===== config.mk =====
export PLATFORM = asap7
export DESIGN_NAME = mem_bus_arbiter
export DESIGN_NICKNAME = d
export VERILOG_FILES = /design/src/rtl/mem_bus_arbiter.sv
export SDC_FILE = /design/constraint.sdc
export NUM_CORES = 1
export LEC_CHECK = 0
export ABC_AREA = 1
export ABC_CLOCK_PERIOD_IN_PS = 420
export CAP_MARGIN = 10
export CORE_MARGIN = 2
export CORE_UTILIZATION = 47
export CORNER = TC
export DETAILED_ROUTE_END_ITERATION = 8
export DONT_BUFFER_PORTS = 1
export GPL_ROUTABILITY_DRIVEN = 0
export HOLD_SLACK_MARGIN = 2.0
export PLACE_DENSITY = 0.71
export REMOVE_ABC_BUFFERS = 1
export SYNTH_ARGS = -nofsm -noshare
export SYNTH_HDL_FRONTEND = slang
export SYNTH_SLANG_ARGS = --single-unit

===== constraint.sdc =====
# times in ps, capacitances in fF
create_clock -name clk -period 420 [get_ports clk]
set_input_delay 21 -clock clk [delete_from_list [all_inputs] [get_ports clk]]
set_output_delay 21 -clock clk [all_outputs]
set_load 5 [all_outputs]

===== src/rtl/mem_bus_arbiter.sv =====
// Shares one memory bus between fetch (i_*) and load/store (d_*); data first, fetch forced after MAX_D_STREAK data grants.
// Min latency: grant edge N, ack pulse after N+1, next grant N+3; requesters hold req (stall high) until their ack.
module mem_bus_arbiter #(
   parameter int MAX_D_STREAK = 4,
   parameter int TIMEOUT      = 16,
   parameter int CNT_W        = 5
) (
   input  logic        clk,
   input  logic        rst,
   input  logic        i_req,
   input  logic [31:0] i_addr,
   output logic        i_ack,
   output logic [31:0] i_rdata,
   input  logic        d_req,
   input  logic        d_we,
   input  logic [31:0] d_addr,
   input  logic [1:0]  d_size,
   input  logic [31:0] d_wdata,
   output logic        d_ack,
   output logic [31:0] d_rdata,
   output logic        err,
   output logic        stall,
   output logic [31:0] bus_addr,
   output logic        bus_mreq,
   output logic        bus_write,
   output logic [1:0]  bus_size,
   output logic [31:0] bus_wdata,
   input  logic [31:0] bus_rdata,
   input  logic        bus_ack_n
);

   typedef enum logic [1:0] {IDLE, D_BUSY, I_BUSY, DONE} state_t;

   localparam logic [CNT_W-1:0] STREAK_MAX   = CNT_W'(MAX_D_STREAK);
   localparam logic [CNT_W-1:0] TIMEOUT_LAST = CNT_W'(TIMEOUT - 1);

   state_t           state;
   logic [CNT_W-1:0] wait_cnt;
   logic [CNT_W-1:0] d_streak;
   logic             d_legal;
   logic             data_grant;
   logic             bus_acked;
   logic             timed_out;

   // Data wins unless a fetch has already waited out MAX_D_STREAK data grants.
   assign d_legal    = (d_size != 2'b11);
   assign data_grant = d_req && !(i_req && (d_streak == STREAK_MAX));
   assign bus_acked  = !bus_ack_n;
   assign timed_out  = (wait_cnt == TIMEOUT_LAST);
   assign stall      = (i_req | d_req) & ~(i_ack | d_ack);

   always_ff @(posedge clk) begin
      if (rst) begin
         state     <= IDLE;
         wait_cnt  <= '0;
         d_streak  <= '0;
         i_ack     <= 1'b0;
         d_ack     <= 1'b0;
         err       <= 1'b0;
         i_rdata   <= '0;
         d_rdata   <= '0;
         bus_addr  <= '0;
         bus_mreq  <= 1'b0;
         bus_write <= 1'b0;
         bus_size  <= '0;
         bus_wdata <= '0;
      end else begin
         i_ack <= 1'b0;
         d_ack <= 1'b0;
         err   <= 1'b0;
         if (!i_req) d_streak <= '0;

         case (state)
            IDLE: begin
               wait_cnt <= '0;
               if (data_grant) begin
                  if (i_req) d_streak <= d_streak + 1'b1;
                  if (d_legal) begin
                     bus_addr  <= d_addr;
                     bus_write <= d_we;
                     bus_size  <= d_size;
                     bus_wdata <= d_wdata;
                     bus_mreq  <= 1'b1;
                     state     <= D_BUSY;
                  end else begin
                     // Illegal size never reaches the bus; fail it straight away.
                     d_ack <= 1'b1;
                     err   <= 1'b1;
                     state <= DONE;
                  end
               end else if (i_req) begin
                  d_streak  <= '0;
                  bus_addr  <= i_addr;
                  bus_size  <= 2'b00;
                  bus_write <= 1'b0;
                  bus_mreq  <= 1'b1;
                  state     <= I_BUSY;
               end
            end

            D_BUSY, I_BUSY: begin
               if (bus_acked || timed_out) begin
                  bus_mreq  <= 1'b0;
                  bus_write <= 1'b0;
                  wait_cnt  <= '0;
                  err       <= !bus_acked;
                  state     <= DONE;
                  if (state == D_BUSY) begin
                     d_ack <= 1'b1;
                     if (!bus_acked)     d_rdata <= '0;
                     else if (!bus_write) d_rdata <= bus_rdata;
                  end else begin
                     i_ack   <= 1'b1;
                     i_rdata <= bus_acked ? bus_rdata : 32'h0;
                  end
               end else begin
                  wait_cnt <= wait_cnt + 1'b1;
               end
            end

            DONE:    state <= IDLE;
            default: state <= IDLE;
         endcase
      end
   end

endmodule


==> key figures, run 1 <==
Clock network
  • Num CTS Buffers: 17
  • Post-CTS setup buffer count: 0
  • CTS clk-pin slew, worst paths: 17 ps
  • Clock Sinks: 147
  • CTS Buffer Depth: 2
  • CTS H-tree depth: 4
  • TritonCTS clock tree: done
  • Worst-skew pair later-pin latency: 84 ps
  • Clock root cell: BUFx4

Finish
  • Layout Nets: 1468
  • Share of post-route cells with drive strength above 1: 0.433
  • Multi-input logic area: 59.8 um2
  • Fillers: 1134
  • Area Growth Syn to Fin: 31.3%
  • Sequential cell area: 42.9 um2
  • Util after Layout: 0.629
  • Diodes inserted: 0

Synthesis
  • Yosys warns: 1
  • Syn_area_per_cell: 0.122 um2
  • Synth cell count leaders: INVx1, NAND2x1, DFFHQNx1
  • Async S/R FF share, synth: 0
  • Post-Syn Area: 115 um2
  • Cell taking the most area after synthesis: DFFHQNx1
  • Unique masters post-synth: 23
  • Main synth FF type: DFFHQNx1
  • Ranking of synthesized cells by area: DFFHQNx1, NAND2x1, AOI21x1
  • Register area share after synthesis: 0.374
  • Cells after synthesis: 940
  • Top-count cell post-synth: INVx1
  • FF+latch count, synth: 147
  • Yosys top cell area share: 0.374

Pwr
  • Design Power: 1.27 mW
  • PwrDens: 8460 nW/um2
  • Worst VDD drop: 3220 uV
  • Leakage power: 137 nW

Worst setup path
  • CP Cell Sequence: NAND2x1 -> NOR2x1 -> AOI21x1 -> BUFx3 -> NAND2x1 -> NAND2x1 -> BUFx2 -> NAND2x1 -> BUFx2 -> AOI21x1 -> BUFx2
  • Critical path type: reg -> reg
  • Largest stage delay on the critical path: 65 ps
  • Max FO, Critical Path: 36
  • CP Launch Type: register
  • Worst path required time: 490 ps
  • Crit path arrival time: 436 ps
  • Worst Path Buf+Inv: 4
  • Most common cell on crit path: NAND2x1
  • Slowest stage cell, crit path: DFFHQNx1
  • Crit path max-delay family: buffers and inverters
  • Critical path capture point type: register

Placement
  • Hpwl dp: 1910 um
  • Pre-CTS WS: 117 ps
  • IO Port Bufs: 0

Die
  • Top Ports: 272
  • Row count: 57
  • DIE AREA: 385 um2
  • Initial core utilization: 0.479
  • Placeable Area: 239 um2
  • Die height: 19.6 um
  • Die W: 19.6 um

Timing
  • Min Tclk post-route: 366 ps
  • Setup Viol. Count Final: 0
  • Slew Limit Fails: 0
  • RSZ-0062 raised after global routing: false
  • Peak Freq: 2.73 GHz
  • Final Hold Vio Count: 0
  • Crit share post-route: 0.871
  • Slew HR: 0.0619
  • Slack of the critical path: 54.1 ps
  • Fin Hold WS: 4.04 ps
  • Setup TNS: 0 ps
  • Setup Skew: 4.97 ps
  • Worst Tran Pin Value: 300 ps

GRT
  • M4 Usage GRT: 0.0494
  • First-pass GRT wire length: 4180 um
  • GRT M2 Usage: 0.156
  • Grt M3 use: 0.168
  • Largest net degree at the start of global routing: 73
  • Global route hottest layer: M3
  • Total congestion overflow: 0
  • Vias in the first global route: 7853
  • Gr usage total: 0.0847

Routing
  • DR DRC count: 0
  • Vias/cell: 6.35
  • Drt total wl: 2960 um
  • WL M2: 939 um
  • Vias: 9265
  • M4 wire length: 371 um
  • Iter 0 DRT Violations: 220
  • Routed len/inst: 2.03 um
  • Pre-Repair DR Iteration Count: 4
  • M3 Wirelength: 1410 um
  • Antenna-violating nets left: 0

Flow run
  • Max-cap viol count: 0

Min path
  • Worst hold path class: in -> reg

Run status
  • Outcome: complete, no violations
==> logic make-up (layout without fill, tap and decap cells) <==
family | after synthesis | in the layout | synth area share
flip-flops | 147 | 147 | 0.374
XOR/XNOR | 4 | 4 | 0.00559
AO/OA/AOI/OAI | 255 | 255 | 0.250
buffers and inverters | 218 | 622 | 0.105
AND/OR/NAND/NOR | 316 | 316 | 0.265
==> layer usage <==
| metal | vias to the layer above | share of wire |
|---|---|---|
| M1 | 3698 | - |
| M2 | 4755 | 0.32 |
| M3 | 633 | 0.48 |
| M4 | 179 | 0.13 |
| M5 | 0 | 0.081 |
| M6 | 0 | 0 |
| M7 | - | 0 |
==> cell type report <==
cell class	instances	share of cell area
inverter	158	0.0466
clock buffer	19	0.0266
timing repair buffer	433	0.213
sequential	147	0.285
multi-input combinational	575	0.397
tap	114	0.0221
clock inverter	12	0.0105
==> registers in the layout, indices dropped and copies added, names as in the netlist, 2 cells and up <==
register	count
bus_wdata	32
state	2
i_rdata	32
bus_size	2
bus_addr	32
d_streak	5
d_rdata	32
wait_cnt	5
==> worst paths after layout <==
path / start / endpoint / slack (ps) / depth (start not counted)
setup reg to reg: d_streak[4]$_SDFF_PP0_ / bus_addr[29]$_SDFFE_PP0P_ / 54 / 11
hold / removal: d_size[1] / err$_SDFF_PP0_ / 4 / 5
setup / recovery: d_streak[4]$_SDFF_PP0_ / bus_addr[29]$_SDFFE_PP0P_ / 54 / 11
hold reg to reg: wait_cnt[1]$_SDFFE_PP0P_ / wait_cnt[1]$_SDFFE_PP0P_ / 67 / 1
==> worst register-to-register path, stage by stage (launching register included) <==
cell,delay [ps]
DFFHQNx1,65
NAND2x1,30
NOR2x1,19
AOI21x1,18
BUFx3,63
NAND2x1,46
NAND2x1,19
BUFx2,21
NAND2x1,9
BUFx2,26
AOI21x1,12
BUFx2,25
==> stage by stage <==
step / instance area [um2] / instances
floorplan: 110 / 880
finish: 151 / 1458
global route: 151 / 1458
CTS: 136 / 1252
detailed placement: 114 / 1008
global placement: 114 / 1008
==> power breakdown <==
| part | total, mW | internal, mW | leakage (nW) | switching, mW |
|---|---|---|---|---|
| logic | 0.385 | 0.145 | 96.5 | 0.240 |
| registers | 0.491 | 0.473 | 32.6 | 0.0185 |
| clock network | 0.398 | 0.216 | 7.45 | 0.182 |
| total | 1.27 | 0.833 | 137 | 0.440 |
==> layout by cell type (no fill, tap or decap), types with 11 or more instances in the layout <==
cell type    n
NAND3x1     36
BUFx10      17
NOR2x1      17
BUFx2      418
INVx1      153
AOI21x1    109
OAI21x1    105
AO21x1      37
BUFx3       11
AND2x2     106
DFFHQNx1   147
NAND2x1    148
==> what timing repair did <==
item / in CTS / in global routing
endpoints found under the hold margin: 147 / 114
endpoints found under the setup margin: 0 / 0
hold buffers: 213 / 206
(Power assumes the default switching activity.)
==> run 2, diff against run 1 <==
- CTS_BUF_LIST: unset -> BUFx16f_ASAP7_75t_R
==> key figures, run 2 (same netlist as run 1, synthesis figures left out) <==
Placement
  • IO Port Bufs: 0 (unchanged)
  • Hpwl dp: 1910 um (unchanged)
  • Pre-CTS WS: 117 ps (unchanged)

Worst setup path
  • Crit path arrival time: 386 ps (was 436 ps)
  • Most common cell on crit path: BUFx2 (was NAND2x1)
  • CP Cell Sequence: AND2x4 -> AND2x2 -> NAND2x1 -> BUFx6f -> OAI21x1 -> BUFx2 -> AOI21x1 -> BUFx2 (was NAND2x1 -> NOR2x1 -> AOI21x1 -> BUFx3 -> NAND2x1 -> NAND2x1 -> BUFx2 -> NAND2x1 -> BUFx2 -> AOI21x1 -> BUFx2)
  • Worst path required time: 467 ps (was 490 ps)
  • CP Launch Type: register (unchanged)
  • Largest stage delay on the critical path: 71 ps (was 65 ps)
  • Max FO, Critical Path: 65 (was 36)
  • Critical R2R Launch: state[1]$_SDFFE_PP0P_ (was d_streak[4]$_SDFF_PP0_)
  • Critical path capture point type: register (unchanged)
  • Worst setup path startpoint: state[1]$_SDFFE_PP0P_ (was d_streak[4]$_SDFF_PP0_)
  • Critical path type: reg -> reg (unchanged)
  • Slowest stage cell, crit path: DFFHQNx1 (unchanged)

Finish
  • Sequential cell area: 42.9 um2 (unchanged)
  • Multi-input logic area: 59.8 um2 (unchanged)
  • Share of post-route cells with drive strength above 1: 0.321 (was 0.433)
  • Fillers: 1202 (was 1134)
  • Diodes inserted: 0 (unchanged)
  • Area Growth Syn to Fin: 18.8% (was 31.3%)
  • Layout Nets: 1247 (was 1468)
  • Most common cell after layout, fill and taps aside: BUFx2 (unchanged)
  • Most frequent cells in the layout: BUFx2, INVx1, NAND2x1 (unchanged)

Timing
  • Slew HR: 0.323 (was 0.0619)
  • Final Hold Vio Count: 0 (unchanged)
  • Setup TNS: 0 ps (unchanged)
  • Slew Limit Fails: 0 (unchanged)
  • Fin Hold WS: 5.47 ps (was 4.04 ps)
  • RSZ-0062 raised after global routing: false (unchanged)
  • Slack of the critical path: 81.2 ps (was 54.1 ps)
  • Setup Viol. Count Final: 0 (unchanged)
  • Worst Tran Pin Value: 217 ps (was 300 ps)
  • Setup Skew: 6.85 ps (was 4.97 ps)
  • Min Tclk post-route: 339 ps (was 366 ps)
  • Peak Freq: 2.95 GHz (was 2.73 GHz)
  • Crit share post-route: 0.807 (was 0.871)

Die
  • Placeable Area: 239 um2 (unchanged)
  • Row count: 57 (unchanged)
  • Initial core utilization: 0.479 (unchanged)
  • Top Ports: 272 (unchanged)
  • Die height: 19.6 um (unchanged)
  • DIE AREA: 385 um2 (unchanged)
  • Die W: 19.6 um (unchanged)

Clock network
  • Post-CTS setup buffer count: 0 (unchanged)
  • Clock Sinks: 147 (unchanged)
  • TritonCTS clock tree: done (unchanged)
  • Hold Buf Count CTS: 198 (was 213)
  • CTS clk-pin slew, worst paths: 12 ps (was 17 ps)
  • CTS Buffer Depth: 2 (unchanged)
  • CTS H-tree depth: 4 (unchanged)
  • Num CTS Buffers: 17 (unchanged)
  • Clock root cell: BUFx16f (was BUFx4)
  • Worst-skew pair later-pin latency: 60 ps (was 84 ps)

Routing
  • Antenna-violating nets left: 0 (unchanged)
  • DR DRC count: 0 (unchanged)
  • Vias/cell: 6.59 (was 6.35)
  • Vias: 8151 (was 9265)
  • Iter 0 DRT Violations: 178 (was 220)
  • Drt total wl: 2750 um (was 2960 um)
  • M3 Wirelength: 1270 um (was 1410 um)
  • M4 wire length: 316 um (was 371 um)
  • Pre-Repair DR Iteration Count: 4 (unchanged)
  • WL M2: 929 um (was 939 um)
  • Routed len/inst: 2.22 um (was 2.03 um)

Flow run
  • Max-cap viol count: 0 (unchanged)

Min path
  • Worst hold path class: in -> reg (unchanged)
  • Hold path start: d_size[0] (was d_size[1])

GRT
  • Gr usage total: 0.0839 (was 0.0847)
  • First-pass GRT wire length: 4140 um (was 4180 um)
  • Vias in the first global route: 7745 (was 7853)
  • Total congestion overflow: 0 (unchanged)
  • Largest net degree at the start of global routing: 73 (unchanged)

Pwr
  • Worst VDD drop: 4940 uV (was 3220 uV)
  • PwrDens: 9850 nW/um2 (was 8460 nW/um2)
  • Leakage power: 118 nW (was 137 nW)
  • Design Power: 1.34 mW (was 1.27 mW)

Run status
  • Outcome: complete, no violations (unchanged)
-- run 2: worst paths after layout --
kind / end / slack, ps / cells past startpoint
worst max-delay path: bus_wdata[10]$_SDFFE_PP0P_ / 81 / 8
worst max register to register: bus_wdata[10]$_SDFFE_PP0P_ / 81 / 8
worst min-delay path: bus_size[0]$_SDFFE_PP0P_ / 5 / 4
worst min register to register: wait_cnt[1]$_SDFFE_PP0P_ / 67 / 1
-- run 2: power breakdown --
| part | total (mW) | internal [mW] | switching (mW) |
|---|---|---|---|
| registers | 0.494 | 0.476 | 0.0184 |
| logic | 0.337 | 0.110 | 0.227 |
| clock network | 0.512 | 0.309 | 0.203 |
| total | 1.34 | 0.895 | 0.448 |
-- run 2: metrics by stage --
step                instance area (um2)  instances   util
global route                        136       1237  0.570
global placement                    114       1008  0.478
detailed placement                  114       1008  0.478
finish                              136       1237  0.570
floorplan                           110        880      -
CTS                                 136       1237  0.570
-- run 2: per-layer routing --
| metal | track usage | up-vias | part of all wire |
|---|---|---|---|
| M1 | - | 3256 | - |
| M2 | 0.159 | 4203 | 0.34 |
| M3 | 0.165 | 511 | 0.46 |
| M4 | 0.0459 | 181 | 0.11 |
| M5 | 0.0425 | 0 | 0.085 |
| M6 | 0 | 0 | 0 |
| M7 | 0 | - | 0 |
-- run 2: critical path: cells and delay by family (launching register included) --
kind	cells	cell delay [ps]
buf+inv	3	93
simple gates	3	80
compound gates	2	35
flops	1	71
-- run 2: cell type report --
cell class | count | share of cell area
Clock inverter | 13 | 0.0120
Timing Repair Buffer | 212 | 0.117
Tap cell | 114 | 0.0244
Sequential cell | 147 | 0.314
Clock buffer | 18 | 0.0424
Multi-Input combinational cell | 575 | 0.438
Inverter | 158 | 0.0514
==> run 3, diff against run 2 <==
- ABC_CLOCK_PERIOD_IN_PS: 420 -> 331
- clock period: 420 -> 331 ps (I/O delays scaled with it)
==> key figures, run 3 (same netlist as run 1, synthesis figures left out) <==
Timing
  • Fin Hold WS: 0.410 ps (was 5.47 ps)
  • Setup Skew: 7.94 ps (was 6.85 ps)
  • Slew Limit Fails: 0 (unchanged)
  • RSZ-0062 raised after global routing: true (was false)
  • Worst Tran Pin Value: 239 ps (was 217 ps)
  • Setup Viol. Count Final: 0 (unchanged)
  • Final Hold Vio Count: 0 (unchanged)
  • Crit share post-route: 0.972 (was 0.807)
  • Min Tclk post-route: 322 ps (was 339 ps)
  • Slew HR: 0.254 (was 0.323)
  • Peak Freq: 3.11 GHz (was 2.95 GHz)

Finish
  • Most frequent cells in the layout: BUFx2, INVx1, NAND2x1 (unchanged)
  • Diodes inserted: 0 (unchanged)
  • Fillers: 1153 (was 1202)
  • Share of post-route cells with drive strength above 1: 0.361 (was 0.321)
  • Most common cell after layout, fill and taps aside: BUFx2 (unchanged)
  • Sequential cell area: 42.9 um2 (unchanged)
  • Multi-input logic area: 59.8 um2 (unchanged)
  • Layout Nets: 1316 (was 1247)
  • Final Non-Filler Cells: 1307 (was 1237)
  • Area Growth Syn to Fin: 23.8% (was 18.8%)
  • Final Cell Area: 142 um2 (was 136 um2)

Clock network
  • Clock root cell: BUFx16f (unchanged)
  • Worst-skew pair later-pin latency: 62 ps (was 60 ps)
  • TritonCTS clock tree: done (unchanged)
  • CTS clk-pin slew, worst paths: 13 ps (was 12 ps)
  • CTS Buffer Depth: 2 (unchanged)
  • Clock Sinks: 147 (unchanged)
  • Num CTS Buffers: 17 (unchanged)
  • CTS H-tree depth: 4 (unchanged)

Worst setup path
  • Critical R2R Capture: bus_addr[2]$_SDFFE_PP0P_ (was bus_wdata[10]$_SDFFE_PP0P_)
  • Reg2Reg Setup Slack: 9 ps (was 81 ps)
  • Max FO, Critical Path: 16 (was 65)
  • Worst path required time: 368 ps (was 467 ps)
  • Critical path capture point type: register (unchanged)
  • Worst r2r path cells: 12 (was 8)
  • Critical R2R Launch: d_streak[3]$_SDFF_PP0_ (was state[1]$_SDFFE_PP0P_)
  • Critical path type: reg -> reg (unchanged)
  • Crit path arrival time: 358 ps (was 386 ps)
  • CP Launch Type: register (unchanged)

Routing
  • Drt total wl: 2880 um (was 2750 um)
  • Vias: 8645 (was 8151)
  • Antenna-violating nets left: 0 (unchanged)
  • Vias/cell: 6.61 (was 6.59)
  • Pre-Repair DR Iteration Count: 4 (unchanged)
  • Iter 0 DRT Violations: 112 (was 178)
  • DR DRC count: 0 (unchanged)
  • Routed len/inst: 2.20 um (was 2.22 um)

Placement
  • Placed Instances: 1013 (was 1008)
  • IO Port Bufs: 0 (unchanged)
  • Hpwl dp: 1950 um (was 1910 um)
  • DP Area: 115 um2 (was 114 um2)

Pwr
  • Switch Pwr: 0.580 mW (was 0.448 mW)
  • PwrDens: 12400 nW/um2 (was 9850 nW/um2)
  • Leakage power: 127 nW (was 118 nW)
  • Comb power frac: 0.261 (was 0.251)
  • Worst VDD drop: 6940 uV (was 4940 uV)
  • Int Pwr: 1.18 mW (was 0.895 mW)
  • Clk network pwr share: 0.382 (was 0.381)
  • Sw Share: 0.330 (was 0.333)
  • Flop pwr share: 0.356 (was 0.368)

Min path
  • Hold path start: rst (was d_size[0])
  • Hold Path Depth: 2 (was 4)
  • Worst hold path class: in -> reg (unchanged)
  • Hold Path Sink: bus_addr[10]$_SDFFE_PP0P_ (was bus_size[0]$_SDFFE_PP0P_)

Die
  • Top Ports: 272 (unchanged)
  • Placeable Area: 239 um2 (unchanged)
  • Initial core utilization: 0.479 (unchanged)
  • Row count: 57 (unchanged)
  • Die W: 19.6 um (unchanged)
  • DIE AREA: 385 um2 (unchanged)
  • Die height: 19.6 um (unchanged)

Flow run
  • Max-cap viol count: 0 (unchanged)

GRT
  • Vias in the first global route: 7882 (was 7745)
  • Gr usage total: 0.0863 (was 0.0839)
  • First-pass GRT wire length: 4270 um (was 4140 um)
  • Total congestion overflow: 0 (unchanged)
  • Largest net degree at the start of global routing: 72 (was 73)

Run status
  • Outcome: complete, no violations (unchanged)
[run 3: critical path, stage by stage (launching register included)]
cell and delay [ps]:
DFFHQNx1 65, INVx2 18, NOR2x1 14, NAND2x1 12, OAI21x1 29, BUFx10 37
NAND2x1 14, BUFx2 21, NAND2x1 10, BUFx2 21, NAND2x1 8, BUFx2 24
AOI21x1 11
[run 3: timing repair]
action                                  4_1_cts  5_1_grt
hold endpoints to repair                    110       50
setup buffers                                 0        2
hold buffers                                210       49
endpoints found under the setup margin        0       28
[run 3: metal layers]
| layer | track usage | routed length (um) | up-vias |
|---|---|---|---|
| M1 | - | - | 3395 |
| M2 | 0.162 | 944 | 4503 |
| M3 | 0.171 | 1360 | 562 |
| M4 | 0.0467 | 335 | 181 |
| M5 | 0.0439 | 241 | 2 |
| M6 | 0 | 0 | 2 |
| M7 | 0 | 0 | - |
[run 3: per-stage QoR]
step	TNS (ps)	power, mW	utilization	setup WS [ps]
3_5_place_dp	0	1.01	0.481	49.2
4_1_cts	0	1.75	0.577	11.0
5_1_grt	-0.182	1.80	0.594	-0.182
3_3_place_gp	0	1.01	0.481	54.6
2_1_floorplan	-22906	0.972	-	-324
6_report	0	1.76	0.594	9.21
[run 3: final cells by class]
cell class / instances / area share
Tap cell: 114 / 0.0234
Clock inverter: 13 / 0.00975
Clock buffer: 19 / 0.0429
Inverter: 158 / 0.0494
Multi-Input combinational cell: 575 / 0.421
Timing Repair Buffer: 281 / 0.152
Sequential cell: 147 / 0.302
[run 3: worst max-delay path by stage]
stage / from / end / slack, ps / cells past startpoint
4_1_cts: d_streak[3]$_SDFF_PP0_ / bus_addr[10]$_SDFFE_PP0P_ / 11 / 12
2_1_floorplan: d_streak[2]$_SDFF_PP0_ / state[1]$_SDFFE_PP0P_ / -324 / 7
3_3_place_gp: state[1]$_SDFFE_PP0P_ / bus_wdata[7]$_SDFFE_PP0P_ / 55 / 6
6_report: d_streak[3]$_SDFF_PP0_ / bus_addr[2]$_SDFFE_PP0P_ / 9 / 12
5_1_grt: state[1]$_SDFFE_PP0P_ / bus_wdata[7]$_SDFFE_PP0P_ / -0.2 / 8
3_5_place_dp: state[1]$_SDFFE_PP0P_ / bus_wdata[15]$_SDFFE_PP0P_ / 49 / 6
[run 3: power groups by stage]
stage          sequential, mW  clock [mW]  combinational, mW
2_1_floorplan           0.638           0              0.334
3_5_place_dp            0.640           0              0.370
6_report                0.626       0.671              0.459
4_1_cts                 0.626       0.678              0.444
5_1_grt                 0.628       0.695              0.481
3_3_place_gp            0.640           0              0.368
